`src/rtl/accum51_sequencer.sv`:
```
// Accumulation controller: loads a 51-bit base, then adds up to MAX_TERMS 29-bit addends
// through one customAdder51_22 under a valid/ready handshake, returning sum plus sticky carry.

module customAdder51_22 (
  input  logic [50:0] a_i,
  input  logic [28:0] b_i,
  output logic [51:0] sum_o
);
  assign sum_o = {1'b0, a_i} + {23'b0, b_i};
endmodule

module accum51_sequencer #(
  parameter int unsigned MAX_TERMS = 16,
  parameter int unsigned CNT_W     = 5
) (
  input  logic             clk,
  input  logic             rst_n,
  input  logic             start,
  input  logic [50:0]      base,
  input  logic [CNT_W-1:0] num_terms,
  input  logic             term_valid,
  input  logic [28:0]      term_data,
  output logic             term_ready,
  input  logic             abort,
  output logic             busy,
  output logic             result_valid,
  output logic [50:0]      result,
  output logic             overflow,
  input  logic             result_ack
);

  typedef enum logic [1:0] {StIdle, StAccum, StDone} state_e;

  state_e           state_q, state_d;
  logic [50:0]      acc_q, acc_d;
  logic [CNT_W-1:0] rem_q, rem_d;
  logic             ovf_q, ovf_d;
  logic             term_ready_q, busy_q, result_valid_q;
  logic [CNT_W-1:0] clamped;
  logic [51:0]      sum;

  customAdder51_22 u_adder (
    .a_i   (acc_q),
    .b_i   (term_data),
    .sum_o (sum)
  );

  assign clamped = (num_terms > CNT_W'(MAX_TERMS)) ? CNT_W'(MAX_TERMS) : num_terms;

  always_comb begin
    state_d = state_q;
    acc_d   = acc_q;
    rem_d   = rem_q;
    ovf_d   = ovf_q;
    unique case (state_q)
      StIdle: begin
        if (start) begin
          acc_d   = base;
          rem_d   = clamped;
          ovf_d   = 1'b0;
          state_d = (clamped == '0) ? StDone : StAccum;
        end
      end
      StAccum: begin
        // Abort wins over a simultaneous transfer; that term is dropped.
        if (abort) begin
          state_d = StIdle;
        end else if (term_valid) begin
          acc_d = sum[50:0];
          ovf_d = ovf_q | sum[51];
          rem_d = rem_q - 1'b1;
          if (rem_q == CNT_W'(1)) state_d = StDone;
        end
      end
      StDone: begin
        if (abort || result_ack) state_d = StIdle;
      end
      default: state_d = StIdle;
    endcase
  end

  // Handshake outputs are registered from the next state so they carry no input paths.
  always_ff @(posedge clk or negedge rst_n) begin
    if (!rst_n) begin
      state_q        <= StIdle;
      acc_q          <= '0;
      rem_q          <= '0;
      ovf_q          <= 1'b0;
      term_ready_q   <= 1'b0;
      busy_q         <= 1'b0;
      result_valid_q <= 1'b0;
    end else begin
      state_q        <= state_d;
      acc_q          <= acc_d;
      rem_q          <= rem_d;
      ovf_q          <= ovf_d;
      term_ready_q   <= (state_d == StAccum);
      busy_q         <= (state_d != StIdle);
      result_valid_q <= (state_d == StDone);
    end
  end

  assign term_ready   = term_ready_q;
  assign busy         = busy_q;
  assign result_valid = result_valid_q;
  assign result       = acc_q;
  assign overflow     = ovf_q;

endmodule
```
`config.mk`:
```
export PLATFORM = ihp-sg13g2
export DESIGN_NAME = accum51_sequencer
export DESIGN_NICKNAME = d
export VERILOG_FILES = /design/src/rtl/accum51_sequencer.sv
export SDC_FILE = /design/constraint.sdc
export NUM_CORES = 1
export LEC_CHECK = 0
export ABC_AREA = 0
export CORE_AREA = 18 18 159 162
export DETAILED_ROUTE_END_ITERATION = 6
export DIE_AREA = 0 0 177 180
export DONT_BUFFER_PORTS = 1
export PLACE_DENSITY = 0.65
export SLEW_MARGIN = 20
export SYNTH_ARGS = -nofsm -noshare
export SYNTH_HDL_FRONTEND = slang
export SYNTH_SLANG_ARGS = --single-unit
```
`constraint.sdc`:
```
create_clock -name clk -period 2.8 [get_ports clk]
set_clock_uncertainty 0.2 [all_clocks]
set_input_delay 0.56 -clock clk [delete_from_list [all_inputs] [get_ports clk]]
set_output_delay 0.56 -clock clk [all_outputs]
set_load 0.02 [all_outputs]
```
==> flow_metrics.env, run 1 <==
export IMPL_design_area_um2=10200
export IMPL_timing_final_crit_share=0.906
export IMPL_drv_slew=0
export IMPL_antenna_left=0
export IMPL_fanout_violations=1
export IMPL_drive_gt1_frac=0.0494
export IMPL_synthTopCellsByCount="o21ai_1, nor2_1, dfrbpq_1"
export IMPL_r2r_end="result[40]"
export IMPL_p_clk_frac=0.224
export IMPL_setup_viol=0
export IMPL_die_area_um2=31900
export IMPL_vias=5502
export IMPL_synth_fp_nets=853
export IMPL_arrival_ns=2.49
export IMPL_antenna_cells=0
export IMPL_fmax_mhz=394
export IMPL_hpwl_mm=18.2
export IMPL_root_buffer="buf_8"
export IMPL_leakage_nw=638
export IMPL_rsz0062_at_grt="false"
export IMPL_vias_per_cell=7.15
export IMPL_clkTransAtPathRegs_ns=0.03
export IMPL_cts_made_buffers=17
export IMPL_synth_ff_type="dfrbpq_1"
export IMPL_fillers=1186
export IMPL_comb_power_share=0.356
export IMPL_start_util=0.494
export IMPL_post_route_min_period_ns=2.54
export IMPL_postSynthAreaPerCell_um2=12.8
export IMPL_grt_pass1_vias=5222
export IMPL_crit_fanout=8
export IMPL_grtUsageTotal=0.0967
export IMPL_swShare=0.383
export IMPL_post_place_ws_ns=0.110
export IMPL_ys_ff_latch=60
export IMPL_rows=37
export IMPL_dr_pass1_iters=4
export IMPL_drt_iter0_drc=343
export IMPL_cts_resized=0
export IMPL_ys_warn_count=1
export IMPL_holdCritStartpoint="rem_q[2]"
export IMPL_timing_final_ws_setup_ns=0.264
export IMPL_clock_sinks=60
export IMPL_syn_to_final_growth_pct=4.93
export IMPL_grt_max_degree=61
export IMPL_cts_hold_fix_buffers=0
export IMPL_synth_most_common_cell="o21ai_1"
export IMPL_wl_per_cell_um=30.0
export IMPL_gp_congestion=0.560
export IMPL_r2r_cells=14
export IMPL_synth_seq_area_share=0.302
export IMPL_worstSkewPairLatency_ns=0.30
export IMPL_grt_overflow_total=0
export IMPL_hold_path_depth=2
export IMPL_violations="fanout limit"
export IMPL_placed_area_um2=9420
export IMPL_cp_end_kind="flip-flop"
export IMPL_wirelength_mm=23.1
export IMPL_pin_count=146
export IMPL_yosysTopAreaCell="dfrbpq_1"
export IMPL_relSlewSlack=0.834
export IMPL_p_int_mw=3.31
export IMPL_dieWidth_um=177
export IMPL_maxCapViolations=0
export IMPL_fin_tns_setup_ns=0
export IMPL_crit_type="flip-flop to flip-flop"
export IMPL_die_h_um=180
export IMPL_reg2reg_from="result[6]"
export IMPL_switching_power_mw=2.05
export IMPL_fin_nets=858
export IMPL_coreArea_um2=19700
export IMPL_synth_area_top_cells="dfrbpq_1, o21ai_1, nor2_1"
export IMPL_peakVddDrop_v=0.00524
export IMPL_postCtsSetupBuffers=0
export IMPL_nWellTaps=0
export IMPL_hold_path_end="rem_q[2]"
export IMPL_cts_tree="built"
export IMPL_crit_required_ns=2.76
export IMPL_clock_path_buffers=2
export IMPL_rrSetupSlack_ns=0.26
export IMPL_yosysUniqueCellTypes=36
export IMPL_tightest_slew_ns=0.416
export IMPL_synthCells=762
export IMPL_seqPwrFrac=0.421
export IMPL_crit_path_start_kind="flip-flop"
export IMPL_synth_top_area_frac=0.302
export IMPL_port_buffers=0
export IMPL_htree_levels=4
export IMPL_grt_pass1_wl_mm=36.0
export IMPL_power_density_nw_per_um2=526
export IMPL_status="complete, but fails checks"
export IMPL_antenna_found_initial=0
export IMPL_finalHoldViolations=0
export IMPL_synth_cell_area_um2=9720
export IMPL_drc=0
export IMPL_hp_class="flip-flop to flip-flop"
-- placed cells by master, fill, tap and decap left out, types with 3 or more instances in the layout --
cell type  instances
buf_1             54
mux2_1             5
nor2_1            81
or2_1             24
nor4_1            12
nand2_1           57
a221oi_1          19
nand4_1           14
xor2_1            13
nor4_2             5
nor3_1            25
inv_1             48
and3_1             8
buf_16            16
and4_1             4
a21oi_2            3
xnor2_1           24
nand2b_1          14
a22oi_1           44
o21ai_1          100
nand3b_1           6
a21oi_1           47
nor3_2             5
nor2b_1            4
dfrbpq_1          60
nand3_1           36
a21o_1            11
and2_1            19
-- area by class of cell --
type	count	area, um2	share of cell area
multi-input combinational	587	5810	0.570
clock buffer	17	749	0.0734
sequential	60	2940	0.288
clock inverter	4	21.8	0.00213
inverter	44	240	0.0235
timing repair buffer	57	439	0.0430
-- sequential cells by signal, summed over array words and instances (netlist names) --
| signal | cells |
|---|---|
| result | 51 |
| rem_q | 5 |
| busy | 1 |
| overflow | 1 |
| result_valid | 1 |
| term_ready | 1 |
-- critical path: stages, from the launching register on --
cell      delay, ns
dfrbpq_1       0.21
buf_1          0.16
o21ai_1        0.13
a21oi_1        0.14
nand3_1        0.07
buf_4          0.10
nor2_1         0.04
a21oi_1        0.20
nand4_1        0.24
nand4_1        0.10
and4_1         0.27
or2_1          0.24
nor3_2         0.09
and3_1         0.11
nor4_2         0.12
-- cell families (layout without fill, tap and decap cells) --
kind of cell    count (synthesis)  count (layout)  synth area share
compound gates                225             225             0.235
mux                             5               5           0.00933
simple gates                  320             320             0.298
flops                          60              60             0.302
buf+inv                       115             122            0.0998
xor+xnor                       37              37            0.0552
-- power groups by stage --
stage          clock network (mW)  logic [mW]  registers [mW]
4_1_cts                      1.22        1.89            2.26
3_3_place_gp                    0        1.83            2.25
5_1_grt                      1.26        2.14            2.31
2_1_floorplan                   0        1.64            2.09
6_report                     1.20        1.91            2.26
3_5_place_dp                    0        1.88            2.27
-- metrics by stage --
stage | hold WS (ns) | instances | util | power, mW
global route | 0.135 | 769 | 0.519 | 5.71
global placement | 0.0984 | 747 | 0.479 | 4.08
detailed placement | 0.102 | 747 | 0.479 | 4.15
floorplan | 0.0785 | 762 | - | 3.74
finish | 0.119 | 769 | 0.519 | 5.36
CTS | 0.115 | 768 | 0.518 | 5.37
-- worst max-delay path by stage --
stage / startpoint / end / slack, ns / cells after the start
2_1_floorplan: term_data[14] / result[40] / 0.37 / 16
3_3_place_gp: term_data[0] / result[40] / 0.17 / 12
3_5_place_dp: term_data[0] / result[40] / 0.11 / 12
4_1_cts: result[6] / result[48] / 0.26 / 13
5_1_grt: result[6] / result[40] / 0.008 / 14
6_report: result[6] / result[40] / 0.26 / 14
-- layer usage --
metal | GRT usage | vias up | wire [um]
Metal1 | - | 2732 | -
Metal4 | 0 | 4 | 723
Metal3 | 0.155 | 148 | 10600
Metal2 | 0.240 | 2618 | 11700
Metal5 | 0 | - | 10
Note: power is estimated with default switching activity, not from simulation.
==> run 2, diff against run 1 <==
--- a/config.mk
+++ b/config.mk
@@ -7,6 +7,7 @@
 export LEC_CHECK = 0
 export ABC_AREA = 0
 export CORE_AREA = 18 18 159 162
+export CTS_BUF_LIST = sg13g2_buf_8
 export DETAILED_ROUTE_END_ITERATION = 6
 export DIE_AREA = 0 0 177 180
 export DONT_BUFFER_PORTS = 1
==> flow_metrics.env, run 2 (synthesis gave the netlist of run 1 again) <==
export IMPL_crit_buf_inv=2
export IMPL_dr_pass1_iters=5
export IMPL_design_area_um2=9850
export IMPL_fillers=1212
export IMPL_fin_tns_setup_ns=0
export IMPL_wl_per_cell_um=29.9
export IMPL_setup_viol=0
export IMPL_drt_iter0_drc=364
export IMPL_grt_pass1_wl_mm=35.9
export IMPL_grt_pass1_vias=5229
export IMPL_grt_max_degree=61
export IMPL_antenna_cells=0
export IMPL_syn_to_final_growth_pct=1.34
export IMPL_drc=0
export IMPL_root_buffer="buf_8"
export IMPL_critPathTopFamily="simple AND/OR/NAND/NOR gates"
export IMPL_hp_class="flip-flop to flip-flop"
export IMPL_relSlewSlack=0.834
export IMPL_crit_required_ns=2.69
export IMPL_coreArea_um2=19700
export IMPL_cts_tree="built"
export IMPL_violations="fanout limit"
export IMPL_crit_type="flip-flop to flip-flop"
export IMPL_rrSetupSlack_ns=0.26
export IMPL_grt_overflow_total=0
export IMPL_power_density_nw_per_um2=495
export IMPL_die_h_um=180
export IMPL_cts_made_buffers=17
export IMPL_crit_fanout=8
export IMPL_clock_sinks=60
export IMPL_gp_congestion=0.560
export IMPL_most_common_layout_cells="o21ai_1, nor2_1, dfrbpq_1"
export IMPL_drive_gt1_frac=0.0494
export IMPL_cp_cell_sequence="buf_1 -> o21ai_1 -> a21oi_1 -> nand3_1 -> buf_4 -> nor2_1 -> a21oi_1 -> nand4_1 -> nand4_1 -> and4_1 -> or2_1 -> nor3_2 -> and3_1 -> nor4_2"
export IMPL_crit_path_start_kind="flip-flop"
export IMPL_arrival_ns=2.44
export IMPL_maxCapViolations=0
export IMPL_wl_metal4_um=838
export IMPL_placed_area_um2=9420
export IMPL_drv_slew=0
export IMPL_fmax_mhz=393
export IMPL_hpwl_mm=18.2
export IMPL_wirelength_mm=23.0
export IMPL_status="complete, but fails checks"
export IMPL_critPathMaxStageDelay_ns=0.27
export IMPL_timing_final_crit_share=0.909
export IMPL_largest_reg_flops=51
export IMPL_grtUsageTotal=0.0964
export IMPL_post_route_min_period_ns=2.54
export IMPL_wl_metal3_mm=10.6
export IMPL_antenna_found_initial=0
export IMPL_peakVddDrop_v=0.00517
export IMPL_die_area_um2=31900
export IMPL_fin_nets=858
export IMPL_cp_end_kind="flip-flop"
export IMPL_rows=37
export IMPL_slowest_stage="and4_1"
export IMPL_dieWidth_um=177
export IMPL_worstSkewPairLatency_ns=0.23
export IMPL_metal2_length_mm=11.6
export IMPL_leakage_nw=649
export IMPL_htree_levels=4
export IMPL_clkTransAtPathRegs_ns=0.03
export IMPL_fanout_violations=1
export IMPL_nWellTaps=0
export IMPL_antenna_left=0
export IMPL_power_total_mw=4.87
export IMPL_start_util=0.494
export IMPL_tightest_slew_ns=0.416
export IMPL_vias=5505
export IMPL_clock_path_buffers=2
export IMPL_vias_per_cell=7.16
export IMPL_final_common_cell="o21ai_1"
export IMPL_finalHoldViolations=0
export IMPL_pin_count=146
export IMPL_port_buffers=0
-- run 2: cell count changes in the layout (fill, tap and decap cells not counted) --
cell    change
buf_16     -16
buf_8      +16
-- run 2: worst paths after layout --
| kind | start | end | cells past startpoint |
|---|---|---|---|
| setup / recovery | result[6] | result[40] | 14 |
| hold / removal | rem_q[4] | rem_q[4] | 2 |
| setup reg to reg | result[6] | result[40] | 14 |
| hold reg to reg | rem_q[4] | rem_q[4] | 2 |
| max in group asynchronous | rst_n | result[7] | 0 |
| min in group asynchronous | rst_n | result[45] | 0 |
-- run 2: routing by layer --
layer | up-vias | global-route usage | share of wire
Metal1 | 2729 | - | -
Metal2 | 2608 | 0.240 | 0.50
Metal3 | 168 | 0.154 | 0.46
Metal4 | 0 | 0 | 0.036
Metal5 | - | 0 | 0
-- run 2: cell type report --
cell class                      count  area [um2]  share of cell area
Timing Repair Buffer               57         439              0.0446
Clock buffer                       17         401              0.0407
Multi-Input combinational cell    587        5810               0.590
Sequential cell                    60        2940               0.298
Inverter                           44         240              0.0243
Clock inverter                      4        21.8             0.00221
-- run 2: tightest hold or removal path, cell delays in order, from the launching register on --
cell      delay, ns
dfrbpq_1       0.18
o21ai_1        0.05
o21ai_1        0.04
-- run 2: timing repair --
action | in CTS | in global routing
setup endpoints to repair | 0 | 5
hold buffers | 0 | 0
setup buffers | 0 | 1
gates resized for setup | 0 | 0
endpoints found under the hold margin | 0 | 0
-- run 2: through the flow --
| step | utilization | std cells | hold WS (ns) | setup WS (ns) |
|---|---|---|---|---|
| after CTS | 0.500 | 768 | 0.111 | 0.252 |
| after global placement | 0.479 | 747 | 0.0984 | 0.168 |
| final | 0.501 | 769 | 0.107 | 0.255 |
| after detailed placement | 0.479 | 747 | 0.102 | 0.110 |
| after floorplan | - | 762 | 0.0785 | 0.374 |
| after global routing | 0.501 | 769 | 0.134 | -0.0105 |
-- run 2: power by group --
part	switching, mW	internal [mW]
Sequential	0.556	1.70
Clock	0.270	0.445
Combinational	1.15	0.753
==> run 3, diff against run 2 <==
--- a/config.mk
+++ b/config.mk
@@ -5,11 +5,11 @@
 export SDC_FILE = /design/constraint.sdc
 export NUM_CORES = 1
 export LEC_CHECK = 0
-export ABC_AREA = 0
-export CORE_AREA = 18 18 159 162
+export ABC_AREA = 1
+export CORE_AREA = 18 18 189 124
 export CTS_BUF_LIST = sg13g2_buf_8
 export DETAILED_ROUTE_END_ITERATION = 6
-export DIE_AREA = 0 0 177 180
+export DIE_AREA = 0 0 207 142
 export DONT_BUFFER_PORTS = 1
 export PLACE_DENSITY = 0.65
 export SLEW_MARGIN = 20
==> flow_metrics.env, run 3 <==
export IMPL_status="complete, but fails checks"
export IMPL_violations="fanout limit"
export IMPL_clock_path_buffers=2
export IMPL_comb_power_share=0.373
export IMPL_hpwl_mm=15.9
export IMPL_synth_seq_area_share=0.343
export IMPL_cp_end_kind="flip-flop"
export IMPL_multi_input_area_um2=4860
export IMPL_antenna_found_initial=0
export IMPL_vias_per_cell=5.88
export IMPL_hold_ws_ns=0.0917
export IMPL_finalHoldViolations=0
export IMPL_drive_gt1_frac=0.0945
export IMPL_swShare=0.391
export IMPL_rows=27
export IMPL_crit_required_ns=2.71
export IMPL_rsz0062_at_grt="true"
export IMPL_wl_metal4_um=356
export IMPL_critPathMaxStageDelay_ns=0.16
export IMPL_syn_to_final_growth_pct=10.8
export IMPL_port_buffers=0
export IMPL_postSynthAreaPerCell_um2=11.6
export IMPL_synth_most_common_cell="nand2_1"
export IMPL_synth_ff_type="dfrbpq_1"
export IMPL_grt_pass1_wl_mm=30.4
export IMPL_antenna_cells=0
export IMPL_crit_fanout=2
export IMPL_die_area_um2=29400
export IMPL_leakage_nw=527
export IMPL_fmax_mhz=371
export IMPL_largest_reg_flops=51
export IMPL_cts_made_buffers=17
export IMPL_p_int_mw=2.84
export IMPL_synth_fp_nets=827
export IMPL_synth_area_top_cells="dfrbpq_1, nand2_1, o21ai_1"
export IMPL_antenna_left=0
export IMPL_root_buffer="buf_8"
export IMPL_ys_warn_count=1
export IMPL_rrSetupSlack_ns=0.18
export IMPL_wirelength_mm=20.3
export IMPL_hp_class="flip-flop to flip-flop"
export IMPL_relSlewSlack=0.904
export IMPL_peakVddDrop_v=0.00396
export IMPL_post_route_min_period_ns=2.69
export IMPL_synthCells=736
export IMPL_cts_hold_fix_buffers=0
export IMPL_wl_per_cell_um=24.6
export IMPL_pin_count=146
export IMPL_power_density_nw_per_um2=491
export IMPL_tightest_slew_ns=0.240
export IMPL_drv_slew=0
export IMPL_setup_viol=0
export IMPL_grt_overflow_total=0
export IMPL_synthMuxAreaShare=0.00212
export IMPL_grt_max_degree=61
export IMPL_synth_top_area_frac=0.343
export IMPL_maxCapViolations=0
export IMPL_htree_levels=4
export IMPL_clock_sinks=60
export IMPL_vias=4849
export IMPL_grtUsageTotal=0.0910
export IMPL_seqPwrFrac=0.474
export IMPL_worstSkewPairLatency_ns=0.23
export IMPL_post_place_ws_ns=-0.0973
export IMPL_die_h_um=142
export IMPL_slowest_stage="o21ai_1"
export IMPL_cts_tree="built"
export IMPL_most_common_layout_cells="nand2_1, inv_1, o21ai_1"
export IMPL_yosysUniqueCellTypes=28
export IMPL_arrival_ns=2.60
export IMPL_synth_simple_area_share=0.342
export IMPL_nWellTaps=0
export IMPL_switching_power_mw=1.82
export IMPL_fanout_violations=1
export IMPL_yosysTopAreaCell="dfrbpq_1"
export IMPL_wl_metal3_mm=9.83
export IMPL_metal2_length_mm=10.1
export IMPL_timing_final_crit_share=0.961
export IMPL_drc=0
export IMPL_drt_iter0_drc=179
export IMPL_placed_area_um2=8710
export IMPL_timing_final_ws_setup_ns=0.108
export IMPL_dieWidth_um=207
export IMPL_synth_comb_area_leader="simple AND/OR/NAND/NOR gates"
export IMPL_final_common_cell="nand2_1"
export IMPL_dr_pass1_iters=6
export IMPL_clkTransAtPathRegs_ns=0.03
export IMPL_grt_pass1_vias=4837
export IMPL_start_util=0.493
export IMPL_register_area_um2=2940
export IMPL_synthTopCellsByCount="nand2_1, inv_1, o21ai_1"
export IMPL_fillers=1058
export IMPL_design_area_um2=9490
export IMPL_dr_max_layer_used="Metal4"
export IMPL_fin_nets=914
export IMPL_gp_congestion=0.542
export IMPL_synth_cell_area_um2=8570
export IMPL_ys_ff_latch=60
export IMPL_crit_path_start_kind="primary input"
export IMPL_coreArea_um2=17400
export IMPL_fin_tns_setup_ns=0
export IMPL_crit_type="primary input to flip-flop"
export IMPL_crit_top_cell="buf_1"
export IMPL_p_clk_frac=0.153
export IMPL_synth_xor_area_frac=0.0339
export IMPL_synth_compound_area_frac=0.179
[run 3: cell types whose count changed in the layout (fill, tap and decap cells not counted), sizes merged, moves of 9 or more]
cell,change
nand2,+110
inv,+65
a22oi,-36
buf,+35
nand2b,+30
or2,-24
a221oi,-19
nor3,-18
and2,-16
nor4,-16
nand4,-12
xnor2,-9
[run 3: routing by layer]
| metal | global-route usage | vias up |
|---|---|---|
| Metal5 | 0 | - |
| Metal4 | 0 | 0 |
| Metal3 | 0.163 | 88 |
| Metal2 | 0.205 | 2192 |
| Metal1 | - | 2569 |
[run 3: critical path, delay by kind of cell]
kind	cells	cell delay (ns)
buf+inv	15	1.01
simple gates	13	0.82
compound gates	2	0.21
[run 3: worst paths after layout]
path	startpoint	cells after the start	to
max	term_data[0]	30	result[9]
min	rem_q[2]	2	rem_q[2]
max reg2reg	result[1]	30	result[9]
min reg2reg	rem_q[2]	2	rem_q[2]
max in group asynchronous	rst_n	0	result[20]
min in group asynchronous	rst_n	0	rem_q[1]
[run 3: power groups by stage]
stage	Combinational, mW	Clock [mW]	Sequential (mW)
floorplan	1.24	0	2.10
global placement	1.51	0	2.23
detailed placement	1.55	0	2.24
CTS	1.55	0.728	2.23
global route	1.97	0.770	2.27
finish	1.74	0.713	2.21
[run 3: logic make-up after synthesis]
family / Yosys count
compound gates: 166
xor+xnor: 20
buf+inv: 133
flops: 60
mux: 1
simple gates: 356
[run 3: layout make-up]
type,instances,area share
timing repair buffer,92,0.0713
inverter,109,0.0629
sequential,60,0.310
multi-input combinational,543,0.511
clock inverter,4,0.00229
clock buffer,17,0.0422
[run 3: timing repair]
item	4_1_cts	5_1_grt
setup endpoints to repair	0	18
setup buffers	0	40
gates resized for setup	0	25
[run 3: stage by stage]
stage / util / std cells / power, mW
2_1_floorplan: - / 736 / 3.34
3_3_place_gp: 0.501 / 766 / 3.74
3_5_place_dp: 0.501 / 766 / 3.78
4_1_cts: 0.525 / 787 / 4.51
5_1_grt: 0.546 / 825 / 5.02
6_report: 0.546 / 825 / 4.67
